This design was run with a modified .lib file in place of the original IHP SG13G2 PDK's. Gate delays, capacitances and power were changed (see the excerpt below), so these are not the results of the original IHP SG13G2. The PDK's .lef, .gds and wire RC files are unchanged.

$ cat config.mk
export PLATFORM = ihp-sg13g2
export DESIGN_NAME = uart_rx_apb_ctrl_flat
export DESIGN_NICKNAME = d
export VERILOG_FILES = /design/src/rtl/uart_rx_apb_ctrl_if.sv /design/src/rtl/uart_rx_apb_ctrl.sv /design/src/flat_wrapper.sv
export SDC_FILE = /design/constraint.sdc
export NUM_CORES = 1
export LEC_CHECK = 0
export ABC_AREA = 1
export BUFFER_PORTS_ARGS = -buffer_cell sg13g2_buf_2
export CORE_UTILIZATION = 60
export CTS_CLUSTER_DIAMETER = 120
export DETAILED_ROUTE_END_ITERATION = 8
export LIB_FILES = /design/modified/sg13g2_stdcell_typ_1p20V_25C.lib
export MAX_ROUTING_LAYER = Metal4
export PLACE_DENSITY = 0.95
export SLEW_MARGIN = 20
export SYNTH_ARGS = -nofsm -noshare
export SYNTH_HDL_FRONTEND = slang
export SYNTH_SLANG_ARGS = --single-unit
$ cat constraint.sdc
create_clock -name clk -period 4.3 [get_ports clk]
set_input_delay 0.86 -clock clk [delete_from_list [all_inputs] [get_ports clk]]
set_output_delay 0.86 -clock clk [all_outputs]
set_load 0.005 [all_outputs]
$ cat src/rtl/uart_rx_apb_ctrl_if.sv
// APB slave bus bundle for uart_rx_apb_ctrl.
//   psel/penable/pwrite/paddr/pwdata : requester -> controller
//   prdata/pready/pslverr            : controller -> requester
interface uart_rx_apb_ctrl_if;
   logic        psel;
   logic        penable;
   logic        pwrite;
   logic [3:0]  paddr;
   logic [31:0] pwdata;
   logic [31:0] prdata;
   logic        pready;
   logic        pslverr;

   modport master (
      output psel, penable, pwrite, paddr, pwdata,
      input  prdata, pready, pslverr
   );

   modport slave (
      input  psel, penable, pwrite, paddr, pwdata,
      output prdata, pready, pslverr
   );
endinterface

$ cat src/rtl/uart_rx_apb_ctrl.sv
// APB controller for the UART receive path.
// Buffers received bytes in a FIFO and exposes them through APB registers:
//   0x0 RXDATA (RO, read pops), 0x4 STATUS (RO), 0x8 CTRL (RW), 0xC CLEAR (WO).
// Ports:
//   clk, rst_n : clock, asynchronous active-low reset
//   bus        : APB slave (zero wait states)
//   rx_data    : received byte, qualified by the rx_valid strobe
//   irq        : level interrupt, irq_en & (not_empty | overrun)
module uart_rx_apb_ctrl #(
   parameter int unsigned FIFO_DEPTH = 8
) (
   input  logic                    clk,
   input  logic                    rst_n,
   uart_rx_apb_ctrl_if.slave       bus,
   input  logic [7:0]              rx_data,
   input  logic                    rx_valid,
   output logic                    irq
);

   localparam int unsigned PTR_W = $clog2(FIFO_DEPTH);
   localparam int unsigned CNT_W = PTR_W + 1;

   logic [7:0]       mem [FIFO_DEPTH];
   logic [PTR_W-1:0] rd_ptr_q, wr_ptr_q;
   logic [CNT_W-1:0] count_q;
   logic             overrun_q;
   logic             rx_en_q, irq_en_q;

   logic       access, rd, wr;
   logic [1:0] addr;
   logic       not_empty, full;
   logic       pop, push, flush, clr_ovr, ovr_set, rx_ok;
   logic [31:0] status;
   logic       unused_bits;

   assign access    = bus.psel & bus.penable;
   assign rd        = access & ~bus.pwrite;
   assign wr        = access & bus.pwrite;
   assign addr      = bus.paddr[3:2];
   assign not_empty = (count_q != '0);
   assign full      = (count_q == CNT_W'(FIFO_DEPTH));

   assign pop     = rd & (addr == 2'd0) & not_empty;
   assign flush   = wr & (addr == 2'd3) & bus.pwdata[1];
   assign clr_ovr = wr & (addr == 2'd3) & bus.pwdata[0];
   assign rx_ok   = rx_valid & rx_en_q;
   // A pop in the same cycle frees the slot a full FIFO needs; a flush drops
   // the incoming byte silently.
   assign push    = rx_ok & (~full | pop) & ~flush;
   assign ovr_set = rx_ok & full & ~pop & ~flush;

   assign bus.pready  = 1'b1;
   assign bus.pslverr = wr & (addr[1] == 1'b0);
   assign irq         = irq_en_q & (not_empty | overrun_q);

   always_comb begin
      status = '0;
      status[0] = not_empty;
      status[1] = full;
      status[2] = overrun_q;
      status[8 +: CNT_W] = count_q;
   end

   always_comb begin
      bus.prdata = '0;
      if (rd) begin
         case (addr)
            2'd0:    bus.prdata = not_empty ? {24'd0, mem[rd_ptr_q]} : 32'd0;
            2'd1:    bus.prdata = status;
            2'd2:    bus.prdata = {30'd0, irq_en_q, rx_en_q};
            default: bus.prdata = '0;
         endcase
      end
   end

   // Storage needs no reset: pointers and count define what is valid.
   always_ff @(posedge clk) begin
      if (push) mem[wr_ptr_q] <= rx_data;
   end

   always_ff @(posedge clk or negedge rst_n) begin
      if (!rst_n) begin
         rd_ptr_q  <= '0;
         wr_ptr_q  <= '0;
         count_q   <= '0;
         overrun_q <= 1'b0;
         rx_en_q   <= 1'b0;
         irq_en_q  <= 1'b0;
      end else begin
         if (flush) begin
            rd_ptr_q <= '0;
            wr_ptr_q <= '0;
            count_q  <= '0;
         end else begin
            if (push) wr_ptr_q <= wr_ptr_q + 1'b1;
            if (pop)  rd_ptr_q <= rd_ptr_q + 1'b1;
            case ({push, pop})
               2'b10:   count_q <= count_q + 1'b1;
               2'b01:   count_q <= count_q - 1'b1;
               default: count_q <= count_q;
            endcase
         end
         // Set has priority over a simultaneous clear.
         if (ovr_set)      overrun_q <= 1'b1;
         else if (clr_ovr) overrun_q <= 1'b0;
         if (wr && addr == 2'd2) begin
            rx_en_q  <= bus.pwdata[0];
            irq_en_q <= bus.pwdata[1];
         end
      end
   end

   assign unused_bits = ^{bus.pwdata[31:2], bus.paddr[1:0]};

endmodule
$ cat src/flat_wrapper.sv
// flat-port wrapper written by rule: the top's interface ports become plain ports
module uart_rx_apb_ctrl_flat 
#(
   parameter int unsigned FIFO_DEPTH = 8
)
  (clk, rst_n, rx_data, rx_valid, irq, bus_psel, bus_penable, bus_pwrite, bus_paddr, bus_pwdata, bus_prdata, bus_pready, bus_pslverr);
  uart_rx_apb_ctrl_if bus_i ();
  input  logic clk;
  input  logic rst_n;
  input  logic [7:0] rx_data;
  input  logic rx_valid;
  output logic irq;
  input wire logic [$bits(bus_i.psel)-1:0] bus_psel;
  input wire logic [$bits(bus_i.penable)-1:0] bus_penable;
  input wire logic [$bits(bus_i.pwrite)-1:0] bus_pwrite;
  input wire logic [$bits(bus_i.paddr)-1:0] bus_paddr;
  input wire logic [$bits(bus_i.pwdata)-1:0] bus_pwdata;
  output wire logic [$bits(bus_i.prdata)-1:0] bus_prdata;
  output wire logic [$bits(bus_i.pready)-1:0] bus_pready;
  output wire logic [$bits(bus_i.pslverr)-1:0] bus_pslverr;
  assign bus_i.psel = bus_psel;
  assign bus_i.penable = bus_penable;
  assign bus_i.pwrite = bus_pwrite;
  assign bus_i.paddr = bus_paddr;
  assign bus_i.pwdata = bus_pwdata;
  assign bus_prdata = bus_i.prdata;
  assign bus_pready = bus_i.pready;
  assign bus_pslverr = bus_i.pslverr;
  uart_rx_apb_ctrl #(.FIFO_DEPTH(FIFO_DEPTH)) u_core (.clk(clk), .rst_n(rst_n), .bus(bus_i), .rx_data(rx_data), .rx_valid(rx_valid), .irq(irq));
endmodule
$ cat ihp-sg13g2_excerpts/config.mk
# From ihp-sg13g2/config.mk (excerpt)
# The design's config.mk overrides what is set with ?=.
export DONT_USE_CELLS += \
sg13g2_lgcp_1 \
sg13g2_sighold \
sg13g2_slgcp_1 \
sg13g2_dfrbp_2
export IO_PLACER_V ?= Metal2
export IO_PLACER_H ?= Metal3
export MIN_ROUTING_LAYER    ?= Metal2
export MAX_ROUTING_LAYER    ?= Metal5
$ cat ihp-sg13g2_excerpts/tech.lef
# From ihp-sg13g2/lef/sg13g2_tech.lef (excerpt)
LAYER Metal1
  TYPE ROUTING ;
  DIRECTION HORIZONTAL ;
  PITCH 0.42 ;
  WIDTH 0.16 ;
END Metal1
LAYER Metal2
  TYPE ROUTING ;
  DIRECTION VERTICAL ;
  PITCH 0.48 ;
  WIDTH 0.20 ;
END Metal2
LAYER Metal3
  TYPE ROUTING ;
  DIRECTION HORIZONTAL ;
  PITCH 0.42 ;
  WIDTH 0.20 ;
END Metal3
LAYER Metal4
  TYPE ROUTING ;
  DIRECTION VERTICAL ;
  PITCH 0.48 ;
  WIDTH 0.20 ;
END Metal4
LAYER Metal5
  TYPE ROUTING ;
  DIRECTION HORIZONTAL ;
  PITCH 0.42 ;
  WIDTH 0.20 ;
END Metal5
# From ihp-sg13g2/lef/sg13g2_stdcell.lef (excerpt)
SITE CoreSite
  CLASS CORE ;
  SIZE 0.48 BY 3.78 ;
END CoreSite
$ cat ihp-sg13g2_excerpts/setRC.tcl
# From ihp-sg13g2/setRC.tcl (excerpt)
# kohm/um and pF/um, for estimates until the routed wires are extracted.
set_layer_rc -layer Metal2 -resistance 2.53519E-03 -capacitance 1.69121E-04
set_layer_rc -layer Metal3 -resistance 1.54329E-03 -capacitance 1.82832E-04
set_layer_rc -layer Metal4 -resistance 6.31424E-04 -capacitance 1.66454E-04
set_layer_rc -layer Metal5 -resistance 6.84051E-04 -capacitance 8.57431E-05
set_wire_rc -signal -resistance 2.07259E-03 -capacitance 1.73072E-04
set_wire_rc -clock -resistance 2.48603E-03 -capacitance 1.44812E-04
$ cat ihp-sg13g2_excerpts/modified/cells.lib
/* modified .lib (not the original values) */
/* Excerpt of the modified library that the flow read. It holds, for a selection of cell families,
   the type with the most total area after synthesis of run 1. It also covers part of the worst
   setup path after layout of run 1. Delay tables are given for some arcs of that path, cut to the
   rows and columns near its slews and loads. Of an arc's conditions, only those that set its delay
   on the path are kept. Further tables are examples, with their first few index points only. Other
   cells, attributes and tables are omitted. */
/* /design/modified/sg13g2_stdcell_typ_1p20V_25C.lib (modified) */
library (sg13g2_stdcell_typ_1p20V_25C) {
  delay_model : table_lookup;
  capacitive_load_unit (1,pf);
  leakage_power_unit : "1pW";
  time_unit : "1ns";
  voltage_unit : "1V";
  nom_voltage : 1.2;
  power_lut_template (POWER_7x7ds1) {
    variable_1 : input_transition_time;
    variable_2 : total_output_net_capacitance;
  }
  lu_table_template (TIMING_DELAY_7x7ds1) {
    variable_1 : input_net_transition;
    variable_2 : total_output_net_capacitance;
  }
  power_lut_template (passive_POWER_7x1ds1) {
    variable_1 : input_transition_time;
  }
  cell (sg13g2_a21oi_1) {
    area : 9.072;
    cell_leakage_power : 180.874;
    pin (Y) {
      direction : "output";
      function : "!((A1*A2)+B1)";
      timing () {
        related_pin : "A1";
        timing_sense : negative_unate;
        timing_type : combinational;
        cell_fall (TIMING_DELAY_7x7ds1) {
          index_1 ("0.0186, 0.0966, 0.174");
          index_2 ("0.001, 0.0234");
          values ( \
            "0.0616, 0.209472", \
            "0.107067, 0.275008", \
            "0.135511, 0.332648" \
          );
        }
      }
    }
    pin (A1) {
      direction : "input";
      capacitance : 0.00286322;
    }
    pin (A2) {
      direction : "input";
      capacitance : 0.00289702;
    }
    pin (B1) {
      direction : "input";
      capacitance : 0.00273438;
    }
  }
  cell (sg13g2_and3_1) {
    area : 12.7008;
    cell_leakage_power : 193.594;
    pin (X) {
      direction : "output";
      function : "(A*B*C)";
      timing () {
        related_pin : "A";
        timing_sense : positive_unate;
        timing_type : combinational;
        cell_rise (TIMING_DELAY_7x7ds1) {
          index_1 ("0.0186, 0.0966");
          index_2 ("0.001, 0.0234");
          values ( \
            "0.12676, 0.233366", \
            "0.171597, 0.278923" \
          );
        }
      }
    }
    pin (A) {
      direction : "input";
      capacitance : 0.00291608;
    }
    pin (B) {
      direction : "input";
      capacitance : 0.00289157;
    }
    pin (C) {
      direction : "input";
      capacitance : 0.00290085;
    }
  }
  cell (sg13g2_buf_1) {
    area : 7.2576;
    cell_leakage_power : 179.817;
    pin (X) {
      direction : "output";
      function : "A";
    }
    pin (A) {
      direction : "input";
      capacitance : 0.0024671;
    }
  }
  cell (sg13g2_buf_2) {
    area : 9.072;
    pin (X) {
      direction : "output";
      function : "A";
      timing () {
        related_pin : "A";
        timing_sense : positive_unate;
        timing_type : combinational;
        cell_fall (TIMING_DELAY_7x7ds1) {
          index_1 ("0.0966, 0.174");
          index_2 ("0.001, 0.0468, 0.078");
          values ( \
            "0.140153, 0.230615, 0.281336", \
            "0.174502, 0.267706, 0.318648" \
          );
        }
      }
    }
    pin (A) {
      direction : "input";
      capacitance : 0.00285499;
    }
  }
  cell (sg13g2_dfrbpq_1) {
    area : 48.9888;
    cell_leakage_power : 627.935;
    pin (Q) {
      direction : "output";
      function : "IQ";
      timing () {
        related_pin : "CLK";
        timing_sense : non_unate;
        timing_type : rising_edge;
        cell_fall (TIMING_DELAY_7x7ds1) {
          index_1 ("0.0186, 0.0966");
          index_2 ("0.001, 0.0234, 0.039");
          values ( \
            "0.178971, 0.242577, 0.282728", \
            "0.222597, 0.286349, 0.326659" \
          );
        }
      }
    }
    pin (CLK) {
      direction : "input";
      capacitance : 0.00307434;
      internal_power () {
        rise_power (passive_POWER_7x1ds1) {
          index_1 ("0.0186, 0.0966, 0.174");
          values ( \
            "0.0127038, 0.0122596, 0.0122899" \
          );
        }
      }
    }
    pin (D) {
      direction : "input";
      capacitance : 0.00157578;
    }
    pin (RESET_B) {
      direction : "input";
      capacitance : 0.00564619;
    }
    ff (IQ,IQN) {
      clear : "RESET_B'";
      clocked_on : "CLK";
      next_state : "D";
    }
  }
  cell (sg13g2_inv_1) {
    area : 5.4432;
    cell_leakage_power : 84.4243;
    pin (Y) {
      direction : "output";
      function : "!(A)";
      timing () {
        related_pin : "A";
        timing_sense : negative_unate;
        timing_type : combinational;
        cell_rise (TIMING_DELAY_7x7ds1) {
          index_1 ("0.0186, 0.0966, 0.174, 0.3294");
          index_2 ("0.001, 0.0234, 0.039, 0.0648");
          values ( \
            "0.0361939, 0.149419, 0.225521, 0.351146", \
            "0.0701068, 0.224187, 0.303322, 0.429354", \
            "0.0870484, 0.283413, 0.371777, 0.503277", \
            "0.108152, 0.375033, 0.486489, 0.63941" \
          );
        }
      }
    }
    pin (A) {
      direction : "input";
      capacitance : 0.00240866;
    }
  }
  cell (sg13g2_mux2_1) {
    area : 18.144;
    cell_leakage_power : 325.167;
    pin (X) {
      direction : "output";
      function : "(!S*A0)+(S*A1)";
      timing () {
        related_pin : "A0";
        timing_sense : positive_unate;
        timing_type : combinational;
        cell_rise (TIMING_DELAY_7x7ds1) {
          index_1 ("0.0186, 0.0966, 0.174");
          index_2 ("0.001, 0.0234, 0.039");
          values ( \
            "0.1112, 0.2106, 0.27308", \
            "0.161187, 0.261055, 0.32367", \
            "0.195202, 0.296327, 0.359144" \
          );
        }
      }
    }
    pin (A0) {
      direction : "input";
      capacitance : 0.00236347;
    }
    pin (A1) {
      direction : "input";
      capacitance : 0.00245192;
    }
    pin (S) {
      direction : "input";
      capacitance : 0.00429276;
    }
  }
  cell (sg13g2_nand2_1) {
    area : 7.2576;
    cell_leakage_power : 97.4947;
    pin (Y) {
      direction : "output";
      function : "!(A*B)";
      timing () {
        related_pin : "A";
        timing_sense : negative_unate;
        timing_type : combinational;
        cell_fall (TIMING_DELAY_7x7ds1) {
          index_1 ("0.0186, 0.0966, 0.174");
          index_2 ("0.0234, 0.039, 0.0648");
          values ( \
            "0.18373, 0.278067, 0.433832", \
            "0.245087, 0.340662, 0.496664", \
            "0.297773, 0.399881, 0.558565" \
          );
        }
      }
      internal_power () {
        related_pin : "B";
        rise_power (POWER_7x7ds1) {
          index_1 ("0.0186, 0.0966");
          index_2 ("0.001, 0.0234, 0.039");
          values ( \
            "0.00260868, 0.00280599, 0.00277299", \
            "0.00240467, 0.00262394, 0.00263089" \
          );
        }
      }
    }
    pin (A) {
      direction : "input";
      capacitance : 0.00277049;
    }
    pin (B) {
      direction : "input";
      capacitance : 0.002859;
    }
  }
  cell (sg13g2_nor2_1) {
    area : 7.2576;
    cell_leakage_power : 145.945;
    pin (Y) {
      direction : "output";
      function : "!(A+B)";
      timing () {
        related_pin : "B";
        timing_sense : negative_unate;
        timing_type : combinational;
        cell_rise (TIMING_DELAY_7x7ds1) {
          index_1 ("0.0186, 0.0966");
          index_2 ("0.001, 0.0234, 0.039");
          values ( \
            "0.0549377, 0.26022, 0.399864", \
            "0.0903934, 0.314941, 0.454741" \
          );
        }
      }
    }
    pin (A) {
      direction : "input";
      capacitance : 0.00334475;
    }
    pin (B) {
      direction : "input";
      capacitance : 0.00321097;
    }
  }
  cell (sg13g2_o21ai_1) {
    area : 9.072;
    cell_leakage_power : 227.952;
    pin (Y) {
      direction : "output";
      function : "!((A1+A2)*B1)";
      timing () {
        related_pin : "B1";
        timing_sense : negative_unate;
        timing_type : combinational;
        when : "(!A1 * A2)";
        cell_rise (TIMING_DELAY_7x7ds1) {
          index_1 ("0.174, 0.3294");
          index_2 ("0.001, 0.0234, 0.039");
          values ( \
            "0.0793906, 0.232982, 0.306389", \
            "0.101927, 0.306802, 0.396154" \
          );
        }
      }
      internal_power () {
        related_pin : "B1";
        rise_power (POWER_7x7ds1) {
          index_1 ("0.0186, 0.0966, 0.174");
          index_2 ("0.001, 0.0234");
          values ( \
            "0.00134639, 0.00175468", \
            "0.00122446, 0.00156704", \
            "0.00134234, 0.00145203" \
          );
        }
      }
    }
    pin (A1) {
      direction : "input";
      capacitance : 0.00316926;
    }
    pin (A2) {
      direction : "input";
      capacitance : 0.00314016;
    }
    pin (B1) {
      direction : "input";
      capacitance : 0.00301705;
    }
  }
  cell (sg13g2_or3_1) {
    area : 12.7008;
    cell_leakage_power : 142.65;
    pin (X) {
      direction : "output";
      function : "(A+B+C)";
      timing () {
        related_pin : "C";
        timing_sense : positive_unate;
        timing_type : combinational;
        cell_rise (TIMING_DELAY_7x7ds1) {
          index_1 ("0.0186, 0.0966, 0.174, 0.3294");
          index_2 ("0.001, 0.0234");
          values ( \
            "0.0648593, 0.1409", \
            "0.106544, 0.183618", \
            "0.132733, 0.211169", \
            "0.169603, 0.252067" \
          );
        }
      }
    }
    pin (A) {
      direction : "input";
      capacitance : 0.00272394;
    }
    pin (B) {
      direction : "input";
      capacitance : 0.00265401;
    }
    pin (C) {
      direction : "input";
      capacitance : 0.00252323;
    }
  }
  cell (sg13g2_tiehi) {
    area : 7.2576;
    cell_leakage_power : 55.7435;
    pin (L_HI) {
      direction : "output";
      function : "1";
    }
  }
  cell (sg13g2_xnor2_1) {
    area : 14.5152;
    cell_leakage_power : 331.104;
    pin (Y) {
      direction : "output";
      function : "!(A^B)";
      timing () {
        related_pin : "A";
        timing_sense : non_unate;
        timing_type : combinational;
        cell_rise (TIMING_DELAY_7x7ds1) {
          index_1 ("0.0186, 0.0966");
          index_2 ("0.001, 0.0234, 0.039");
          values ( \
            "0.0620116, 0.212513, 0.315036", \
            "0.0934091, 0.249185, 0.352122" \
          );
        }
      }
    }
    pin (A) {
      direction : "input";
      capacitance : 0.00455365;
    }
    pin (B) {
      direction : "input";
      capacitance : 0.00412153;
    }
  }
}
# results with the modified .lib
* The excerpt's cells in the synthesized netlist of run 1
** Cells by type
- dfrbpq_1 :: count 77, area of all instances 3772.1 µm²
- o21ai_1 :: count 93, area of all instances 843.7 µm²
- nand2_1 :: count 88, area of all instances 638.7 µm²
- inv_1 :: count 41, area of all instances 223.2 µm²
- buf_1 :: count 28, area of all instances 203.2 µm²
- nor2_1 :: count 22, area of all instances 159.7 µm²
- a21oi_1 :: count 17, area of all instances 154.2 µm²
- buf_2 :: count 6, area of all instances 54.4 µm²
- mux2_1 :: count 3, area of all instances 54.4 µm²
- xnor2_1 :: count 3, area of all instances 43.5 µm²
- and3_1 :: count 1, area of all instances 12.7 µm²
- or3_1 :: count 1, area of all instances 12.7 µm²
- tiehi :: count 1, area of all instances 7.3 µm²
- other types (16) :: count 93, area of all instances 947.0 µm²
- total :: count 474, area of all instances 7126.9 µm²

* Cell delays on the worst setup path of the routed design of run 1
Loads are pin plus wire capacitance. Wire resistance can move a delay away from a plain table lookup.
** Launch
- Path kind :: reg-to-output
- Launch clock arrival :: 0.5245 ns
** Arc by arc
- dfrbpq_1 :: arc CLK->Q, edge in and out rise->fall, wire delay to the input 0.0000 ns, input slew 0.0568 ns, fanout 3, load 0.0125 pF, cell delay 0.2329 ns
- inv_1 :: arc A->Y, edge in and out fall->rise, wire delay to the input 0.0001 ns, input slew 0.0541 ns, fanout 3, load 0.0128 pF, cell delay 0.1209 ns
- nand2_1 :: arc A->Y, edge in and out rise->fall, wire delay to the input 0.0001 ns, input slew 0.1125 ns, fanout 6, load 0.0369 pF, cell delay 0.3390 ns
- inv_1 :: arc A->Y, edge in and out fall->rise, wire delay to the input 0.0007 ns, input slew 0.3241 ns, fanout 6, load 0.0477 pF, cell delay 0.5335 ns
- a22oi_1 :: arc B2->Y, edge in and out rise->fall, wire delay to the input 0.0006 ns, input slew 0.4321 ns, fanout 1, load 0.0090 pF, cell delay 0.2642 ns
- o21ai_1 :: arc B1->Y, edge in and out fall->rise, wire delay to the input 0.0001 ns, input slew 0.2282 ns, fanout 1, load 0.0060 pF, cell delay 0.1251 ns
- o21ai_1 :: arc A2->Y, edge in and out rise->fall, wire delay to the input 0.0000 ns, input slew 0.1722 ns, fanout 1, load 0.0042 pF, cell delay 0.1176 ns
- nor2_1 :: arc B->Y, edge in and out fall->rise, wire delay to the input 0.0000 ns, input slew 0.0713 ns, fanout 1, load 0.0066 pF, cell delay 0.1332 ns
- or3_1 :: arc C->X, edge in and out rise->rise, wire delay to the input 0.0001 ns, input slew 0.1222 ns, fanout 1, load 0.0059 pF, cell delay 0.1320 ns
- a21oi_1 :: arc A1->Y, edge in and out rise->fall, wire delay to the input 0.0001 ns, input slew 0.0444 ns, fanout 1, load 0.0055 pF, cell delay 0.1079 ns
- buf_2 :: arc A->X, edge in and out fall->fall, wire delay to the input 0.0001 ns, input slew 0.1148 ns, fanout 1, load 0.0098 pF, cell delay 0.1658 ns
** End of the path
- Arrival time :: 2.7987 ns
- Data required time :: 3.4400 ns
- Slack :: 0.6413 ns

# results with the modified .lib
==> results.ini, run 1 <==
[sta]
post-route-min-period_ps=3660
grt_setup_unrepaired=no
setup_viol=0
slew_headroom_pct=77.3
worst_slew_pin_slew_ps=568
finalHoldViolations=0
fmax_mhz=273
slew_viol_final=0
timing.final.crit_share_pct=85.1
drv_fanout=1
setup_tns_ps=0
finalClockSkew_ps=12.1

[critical_path]
endpoint_kind=primary output
worstSetupPathType=register to primary output
cpMaxStageDelayCell=inv_1
worstPathArrival_ps=2800
max_stage_delay_ps=530
cp-start-kind=register
path_cells=inv_1 -> nand2_1 -> inv_1 -> a22oi_1 -> o21ai_1 -> o21ai_1 -> nor2_1 -> or3_1 -> a21oi_1 -> buf_2
worstPathMaxFanout=6
critPathRequiredTime_ps=3440

[global_routing]
antenna_found_initial=0
grt_pass1_wl_mm=21.8
grt_use_total_pct=13.0
grt_max_degree=17
first_global_vias=3443
overflow=0

[clock_network]
hold_buffers=0
cts_setup_buffers=0
cts_root_buf=buf_4
cts-buffers-inserted=17
cts_tree=done
post_cts_resized=0
cts.sinks=77
htree_levels=4
clkSlewWorstSetupHoldPaths_ps=60
clk_latency_ps=530
clockBufferDepth=2

[layout]
layout_common_cells=o21ai_1, nand2_1, dfrbpq_1, tiehi, inv_1
nets=644
area_growth_pct=16.2
final_layout_size_suffix_gt1_share_pct=11.6
final_common_cell=o21ai_1
fillers=508
layout.core_utilization_pct=72.1
antennaDiodeCount=0

[synth]
muxShareOfSynthArea_pct=0.764
synth_ff_type=dfrbpq_1
synthCells=474
yosysWarnings=1
synth_xor_area_share_pct=0.611
synth-simple-area-share_pct=20.2
synth-seq-cells=77
synth_compound_area_share_pct=16.5
synth.largest_area_cell=dfrbpq_1
synth_top_area_share_pct=52.9
synthTopCellsByArea=dfrbpq_1, o21ai_1, nand2_1
synth_cell_types=29
postSynthAreaPerCell_um2=15.0
syn_area_mm2=0.00713
seq_area_frac_synth_pct=52.9
synth_comb_area_leader=simple AND/OR/NAND/NOR gates

[pwr]
powerDensity_mw_per_mm2=340
ir_drop_mv=2.57
leakage_nw=285
power_w=0.00282

[routing]
viasPerCell=5.86
drt-total-wl_mm=13.5
drtIter0Drc=424
routed-via-count=3489
drc=0
wire_per_inst_um=22.8
antenna_left=0
first_pass_iters=5

[floorplanning]
io_pins=85
die_h_um=144
rows=28
die_w_um=144
dieArea_mm2=0.0207
tap_cells=0
start_util_pct=62.1
core_mm2=0.0115

[placed_design]
portBuffers=31
globalplace.congestion=0.581
hpwlAfterDp_mm=10.2

[outcome]
status=finished, violations left
violations=fanout limit

[job]
cap_violations=0

[worst_hold_path]
hp-class=register to register

[worst paths after layout]
check / start / end / slack (ps) / cells after the start
setup / recovery: u_core.rd_ptr_q[1] / bus_prdata[0] / 640 / 10
hold / removal: u_core.mem[1][7] / u_core.mem[1][7] / 370 / 2
setup reg to reg: u_core.count_q[0] / u_core.mem[6][6] / 1420 / 14
hold reg to reg: u_core.mem[1][7] / u_core.mem[1][7] / 370 / 2
max in group asynchronous: rst_n / u_core.count_q[0] / 3200 / 2
min in group asynchronous: rst_n / u_core.wr_ptr_q[2] / 700 / 1
[worst max-delay path, delay by kind of cell (launching register included)]
family | cells | cell delay (ps)
flops | 1 | 230
buf+inv | 3 | 820
simple gates | 3 | 600
compound gates | 4 | 620
[registers in the layout, indices dropped and copies added (netlist names)]
name and flops:
u_core.count_q 4, u_core.irq_en_q 1, u_core.mem 64, u_core.overrun_q 1
u_core.rd_ptr_q 3, u_core.rx_en_q 1, u_core.wr_ptr_q 3
[cell families (layout without fill, tap and decap cells)]
kind of cell,count (synthesis),in the layout
simple gates,177,177
compound gates,124,124
buf+inv,88,126
flops,77,77
xor+xnor,3,3
mux,3,3
other cells,2,85
[layer usage]
metal / GRT usage (%) / wire length (um) / up-vias / part of all wire (%)
Metal1: - / - / 1752 / -
Metal3: 13.8 / 5640 / 173 / 42
Metal2: 24.8 / 6920 / 1564 / 51
Metal4: 0.158 / 988 / 0 / 7.3
Metal5: - / 0 / - / 0
[layout make-up]
cell class / count / area [um2] / area share, %
inverters: 48 / 278 / 3.35
tie cells: 85 / 617 / 7.45
flip-flops and latches: 77 / 3770 / 45.6
clock buffers: 20 / 419 / 5.06
repair buffers: 58 / 477 / 5.76
multi-input cells: 307 / 2720 / 32.8
[synthesized netlist by cell type (3+ instances only)]
cell	instances
a21o_1	8
a21oi_1	17
a221oi_1	4
buf_1	28
buf_2	6
buf_4	6
dfrbpq_1	77
inv_1	41
inv_2	6
mux2_1	3
nand2_1	88
nand2_2	5
nand2b_1	16
nand3_1	21
nor2_1	22
nor2_2	6
nor2b_1	6
nor3_1	6
o21ai_1	93
xnor2_1	3
[stage by stage]
stage	cell area (um2)	hold slack, ps	setup slack, ps	instances
after CTS	8280	375	688	595
after global placement	7860	346	862	575
final	8280	374	641	595
after detailed placement	7860	354	711	575
after floorplan	7730	333	1460	557
after global routing	8280	399	374	595
[power by group]
part	internal (W)	switching, W
clock network	0.000333	0.000197
registers	0.00158	0.000114
logic	0.000235	0.000357
(Power assumes the default switching activity.)
==> inputs of run 2 (changes only) <==
Settings changed: CORE_UTILIZATION 60 to 50, PLACE_DENSITY 0.95 to 0.87.
# results with the modified .lib
==> run 2 against run 1 <==
Count of clock-buffer cells in the layout is the same. Clock skew shrank 8.3 ps. Largest power group unchanged. The run still ends with fanout limit unresolved. Wire length shrank 1.2%. Largest cell class unchanged. Worst setup slack gained 31 ps. Cell area is essentially flat. Global-route usage shrank 2.0 points.
==> results.ini, run 2 (synthesized netlist as in run 1, its figures left out) <==
[critical_path]
worstPathMaxFanout=6
endpoint_kind=primary output
worstPathArrival_ps=2770
worstSetupPathType=register to primary output
critPathRequiredTime_ps=3440
cp-start-kind=register

[pwr]
powerDensity_mw_per_mm2=340
power_w=0.00281
leakage_nw=426
ir_drop_mv=3.11

[routing]
viasPerCell=5.70
drc=0
first_pass_iters=4
drtIter0Drc=218
wire_per_inst_um=22.5
antenna_left=0
drt-total-wl_mm=13.4
routed-via-count=3384

[clock_network]
post_cts_resized=0
cts_tree=done
hold_buffers=0
cts-buffers-inserted=17
cts_root_buf=buf_4
cts.sinks=77
htree_levels=4
clk_latency_ps=530
cts_setup_buffers=0
clockBufferDepth=2
clkSlewWorstSetupHoldPaths_ps=60

[placed_design]
portBuffers=31
globalplace.congestion=0.577
hpwlAfterDp_mm=10.2
place_area_mm2=0.00785
place_ws_ps=761

[sta]
drv_fanout=1
fmax_mhz=276
slew_headroom_pct=77.0
finalClockSkew_ps=3.83
setup_viol=0
slew_viol_final=0
hold-worst-slack_ps=374
finalHoldViolations=0
post-route-min-period_ps=3630
worst_slew_pin_slew_ps=578
setup_slack_ps=673
grt_setup_unrepaired=no
setup_tns_ps=0
timing.final.crit_share_pct=84.4

[global_routing]
grtUsagemetal2_pct=21.1
overflow=0
grt_pass1_wl_mm=21.8
top_usage_layer=Metal2
grt_max_degree=17
antenna_found_initial=0
grt_use_metal4_pct=0.0575
grt_use_total_pct=11.0
grt_use_metal3_pct=11.8
first_global_vias=3384

[layout]
top_register=u_core.mem
final_layout_size_suffix_gt1_share_pct=11.6
largestRegisters=u_core.mem: 64 flops, u_core.count_q: 4 flops
final_common_cell=o21ai_1
antennaDiodeCount=0
design_area_mm2=0.00827
nets=643
layout_common_cells=o21ai_1, nand2_1, dfrbpq_1, tiehi, inv_1
area_growth_pct=16.1
largest_reg_flops=64

[floorplanning]
die_h_um=154
tap_cells=0
core_mm2=0.0139
start_util_pct=51.1
io_pins=85
rows=31
die_w_um=154
dieArea_mm2=0.0238

[outcome]
status=finished, violations left
violations=fanout limit

[worst_hold_path]
hp-class=register to register

[job]
cap_violations=0

## run 2: final timing paths
check | start | depth (start not counted) | slack [ps] | end
setup / recovery | u_core.rd_ptr_q[0] | 7 | 670 | bus_prdata[2]
hold / removal | u_core.mem[6][1] | 2 | 370 | u_core.mem[6][1]
setup reg to reg | u_core.count_q[2] | 13 | 1500 | u_core.mem[4][1]
hold reg to reg | u_core.mem[6][1] | 2 | 370 | u_core.mem[6][1]
max in group asynchronous | rst_n | 2 | 3210 | u_core.count_q[1]
min in group asynchronous | rst_n | 1 | 660 | u_core.rx_en_q
## run 2: through the flow
stage | util (%) | std cells
final | 59.3 | 594
after floorplan | - | 557
after detailed placement | 56.3 | 574
after CTS | 59.3 | 594
after global routing | 59.3 | 594
after global placement | 56.3 | 574
## run 2: worst max-delay path: stages, from the launching register on
cell	delay [ps]
dfrbpq_1	270
nor2_1	500
inv_1	510
a21o_1	310
a21oi_1	150
nor4_1	160
a21o_1	220
buf_2	130
## run 2: layout make-up
cell class,count,area (um2)
clock buffers,20,419
flip-flops and latches,77,3770
multi-input cells,307,2720
inverters,48,278
tie cells,85,617
repair buffers,57,470
fillers,748,5680
## run 2: routing by layer
metal	share of wire, %	routed length (um)
Metal5	0	0
Metal4	4.9	651
Metal3	42	5640
Metal2	53	7090
## run 2: where the power goes
group | total, W | internal (W) | switching [W]
combinational | 0.000584 | 0.000233 | 0.000351
sequential | 0.00169 | 0.00158 | 0.000111
clock | 0.000531 | 0.000333 | 0.000197
total | 0.00281 | 0.00215 | 0.000659
==> inputs of run 3 (changes only) <==
Settings changed: PLACE_DENSITY 0.87 to 0.9.
Clock period 4.3 ns to 3.3 ns, I/O delays scaled along.
# results with the modified .lib
==> run 3 against run 2 <==
The run still ends with fanout limit unresolved. Final cell count grew 0.84%. Count of clock-buffer cells in the layout is the same. Global-route usage is essentially flat. Hold slack is essentially flat. Sequential power grew 31%. Wire length grew 1.5%. Non-clock buffer count grew 5. Die area is the same. Clock skew is essentially flat. Via count grew 1.3%. Core utilization grew 0.29 points.
==> results.ini, run 3 (synthesized netlist as in run 1, its figures left out) <==
[layout]
layout_common_cells=o21ai_1, nand2_1, dfrbpq_1, tiehi, inv_1
antennaDiodeCount=0
largestRegisters=u_core.mem: 64 flops, u_core.count_q: 4 flops
final_layout_size_suffix_gt1_share_pct=11.9
final_common_cell=o21ai_1
area_growth_pct=16.6
nets=648
fillers=758
largest_reg_flops=64
layout.core_utilization_pct=59.6
top_register=u_core.mem
design_area_mm2=0.00831

[pwr]
power_w=0.00367
leakage_nw=421
ir_drop_mv=7.86
powerDensity_mw_per_mm2=442

[sta]
post-route-min-period_ps=3120
slew_headroom_pct=78.0
slew_viol_final=0
setup_slack_ps=183
setup_tns_ps=0
timing.final.crit_share_pct=94.5
fmax_mhz=321
worst_slew_pin_slew_ps=552
finalClockSkew_ps=3.83
setup_viol=0
grt_setup_unrepaired=no
finalHoldViolations=0
drv_fanout=1

[floorplanning]
start_util_pct=51.1
io_pins=85
dieArea_mm2=0.0238
die_h_um=154
tap_cells=0
core_mm2=0.0139
die_w_um=154
rows=31

[routing]
drt-total-wl_mm=13.6
viasPerCell=5.72
wire_per_inst_um=22.7
antenna_left=0
drtIter0Drc=165
top_layer=Metal4
wirelength_metal2_mm=7.26
routed-wl-metal3_mm=5.72
routed-via-count=3428
drc=0
first_pass_iters=4
metal4_length_um=609

[clock_network]
cts.sinks=77
clk_latency_ps=530
cts_tree=done
cts-buffers-inserted=17
clockBufferDepth=2
clkSlewWorstSetupHoldPaths_ps=60
cts_root_buf=buf_4
htree_levels=4

[global_routing]
grt_max_degree=17
grt_pass1_wl_mm=21.6
antenna_found_initial=0
grt_use_total_pct=11.0
overflow=0
first_global_vias=3395

[critical_path]
worstSetupPathType=register to primary output
r2r_end=u_core.mem[2][3]
endpoint_kind=primary output
critPathRequiredTime_ps=2640
cpMostUsedCell=o21ai_1
cpMaxStageDelayCell=nand2_1
cp-start-kind=register
worstPathMaxFanout=6
worstPathArrival_ps=2460
ff2ff_setup_slack_ps=490
r2r-start=u_core.count_q[0]
path_cells=inv_1 -> nand2_1 -> inv_2 -> a22oi_1 -> o21ai_1 -> o21ai_1 -> nor2_1 -> or3_1 -> a21oi_1 -> buf_2
max_stage_delay_ps=400
ff2ff_path_depth=13

[placed_design]
hpwlAfterDp_mm=10.4
portBuffers=31
place_ws_ps=2.83
globalplace.congestion=0.570
place_area_mm2=0.00789

[worst_hold_path]
hold_path_depth=2
hp-class=register to register
holdPathEnd=u_core.mem[1][2]
hold_start=u_core.mem[1][2]

[outcome]
violations=fanout limit
status=finished, violations left

[job]
cap_violations=0

[run 3: changes by cell type in the layout (fill, tap and decap cells not counted)]
cell	before	now
buf_1	26	31
inv_1	41	39
inv_2	6	8
[run 3: per-stage QoR]
stage | instances | hold slack [ps]
final | 599 | 374
after global routing | 599 | 379
after CTS | 599 | 377
after detailed placement | 579 | 355
after global placement | 579 | 348
after floorplan | 557 | 333
[run 3: worst max-delay path: cells and delay by family, from the launching register on]
family | cells | cell delay (ps)
flops | 1 | 230
simple gates | 3 | 660
compound gates | 4 | 520
buf+inv | 3 | 530
[run 3: worst max path at each step]
stage	from	to	depth (start not counted)
floorplan	bus_penable	u_core.wr_ptr_q[2]	15
global placement	bus_penable	u_core.mem[2][5]	15
detailed placement	bus_penable	u_core.mem[2][3]	14
CTS	u_core.rd_ptr_q[1]	bus_prdata[0]	10
global route	u_core.rd_ptr_q[1]	bus_prdata[0]	10
finish	u_core.rd_ptr_q[1]	bus_prdata[0]	10
[run 3: layer usage]
layer   GRT usage [%]  vias up
Metal5              -        -
Metal4          0.364        0
Metal3           11.9       87
Metal2           20.4     1583
Metal1              -     1758
[run 3: final cells by class]
type	count	area (um2)	share of cell area [%]
Sequential cell	77	3770	45.4
Multi-Input combinational cell	307	2720	32.7
Tie cell	85	617	7.42
Timing Repair Buffer	62	506	6.09
Clock buffer	20	419	5.04
Inverter	48	281	3.38
[run 3: what timing repair did]
| action | 4_1_cts | 5_1_grt |
|---|---|---|
| resized for setup | 0 | 2 |
| endpoints found under the setup margin | 0 | 5 |
| setup buffers | 0 | 0 |
| hold buffers | 0 | 0 |
[run 3: power by group]
group	internal (W)	switching, W
registers	0.00206	0.000147
clock network	0.000435	0.000258
logic	0.000309	0.000461
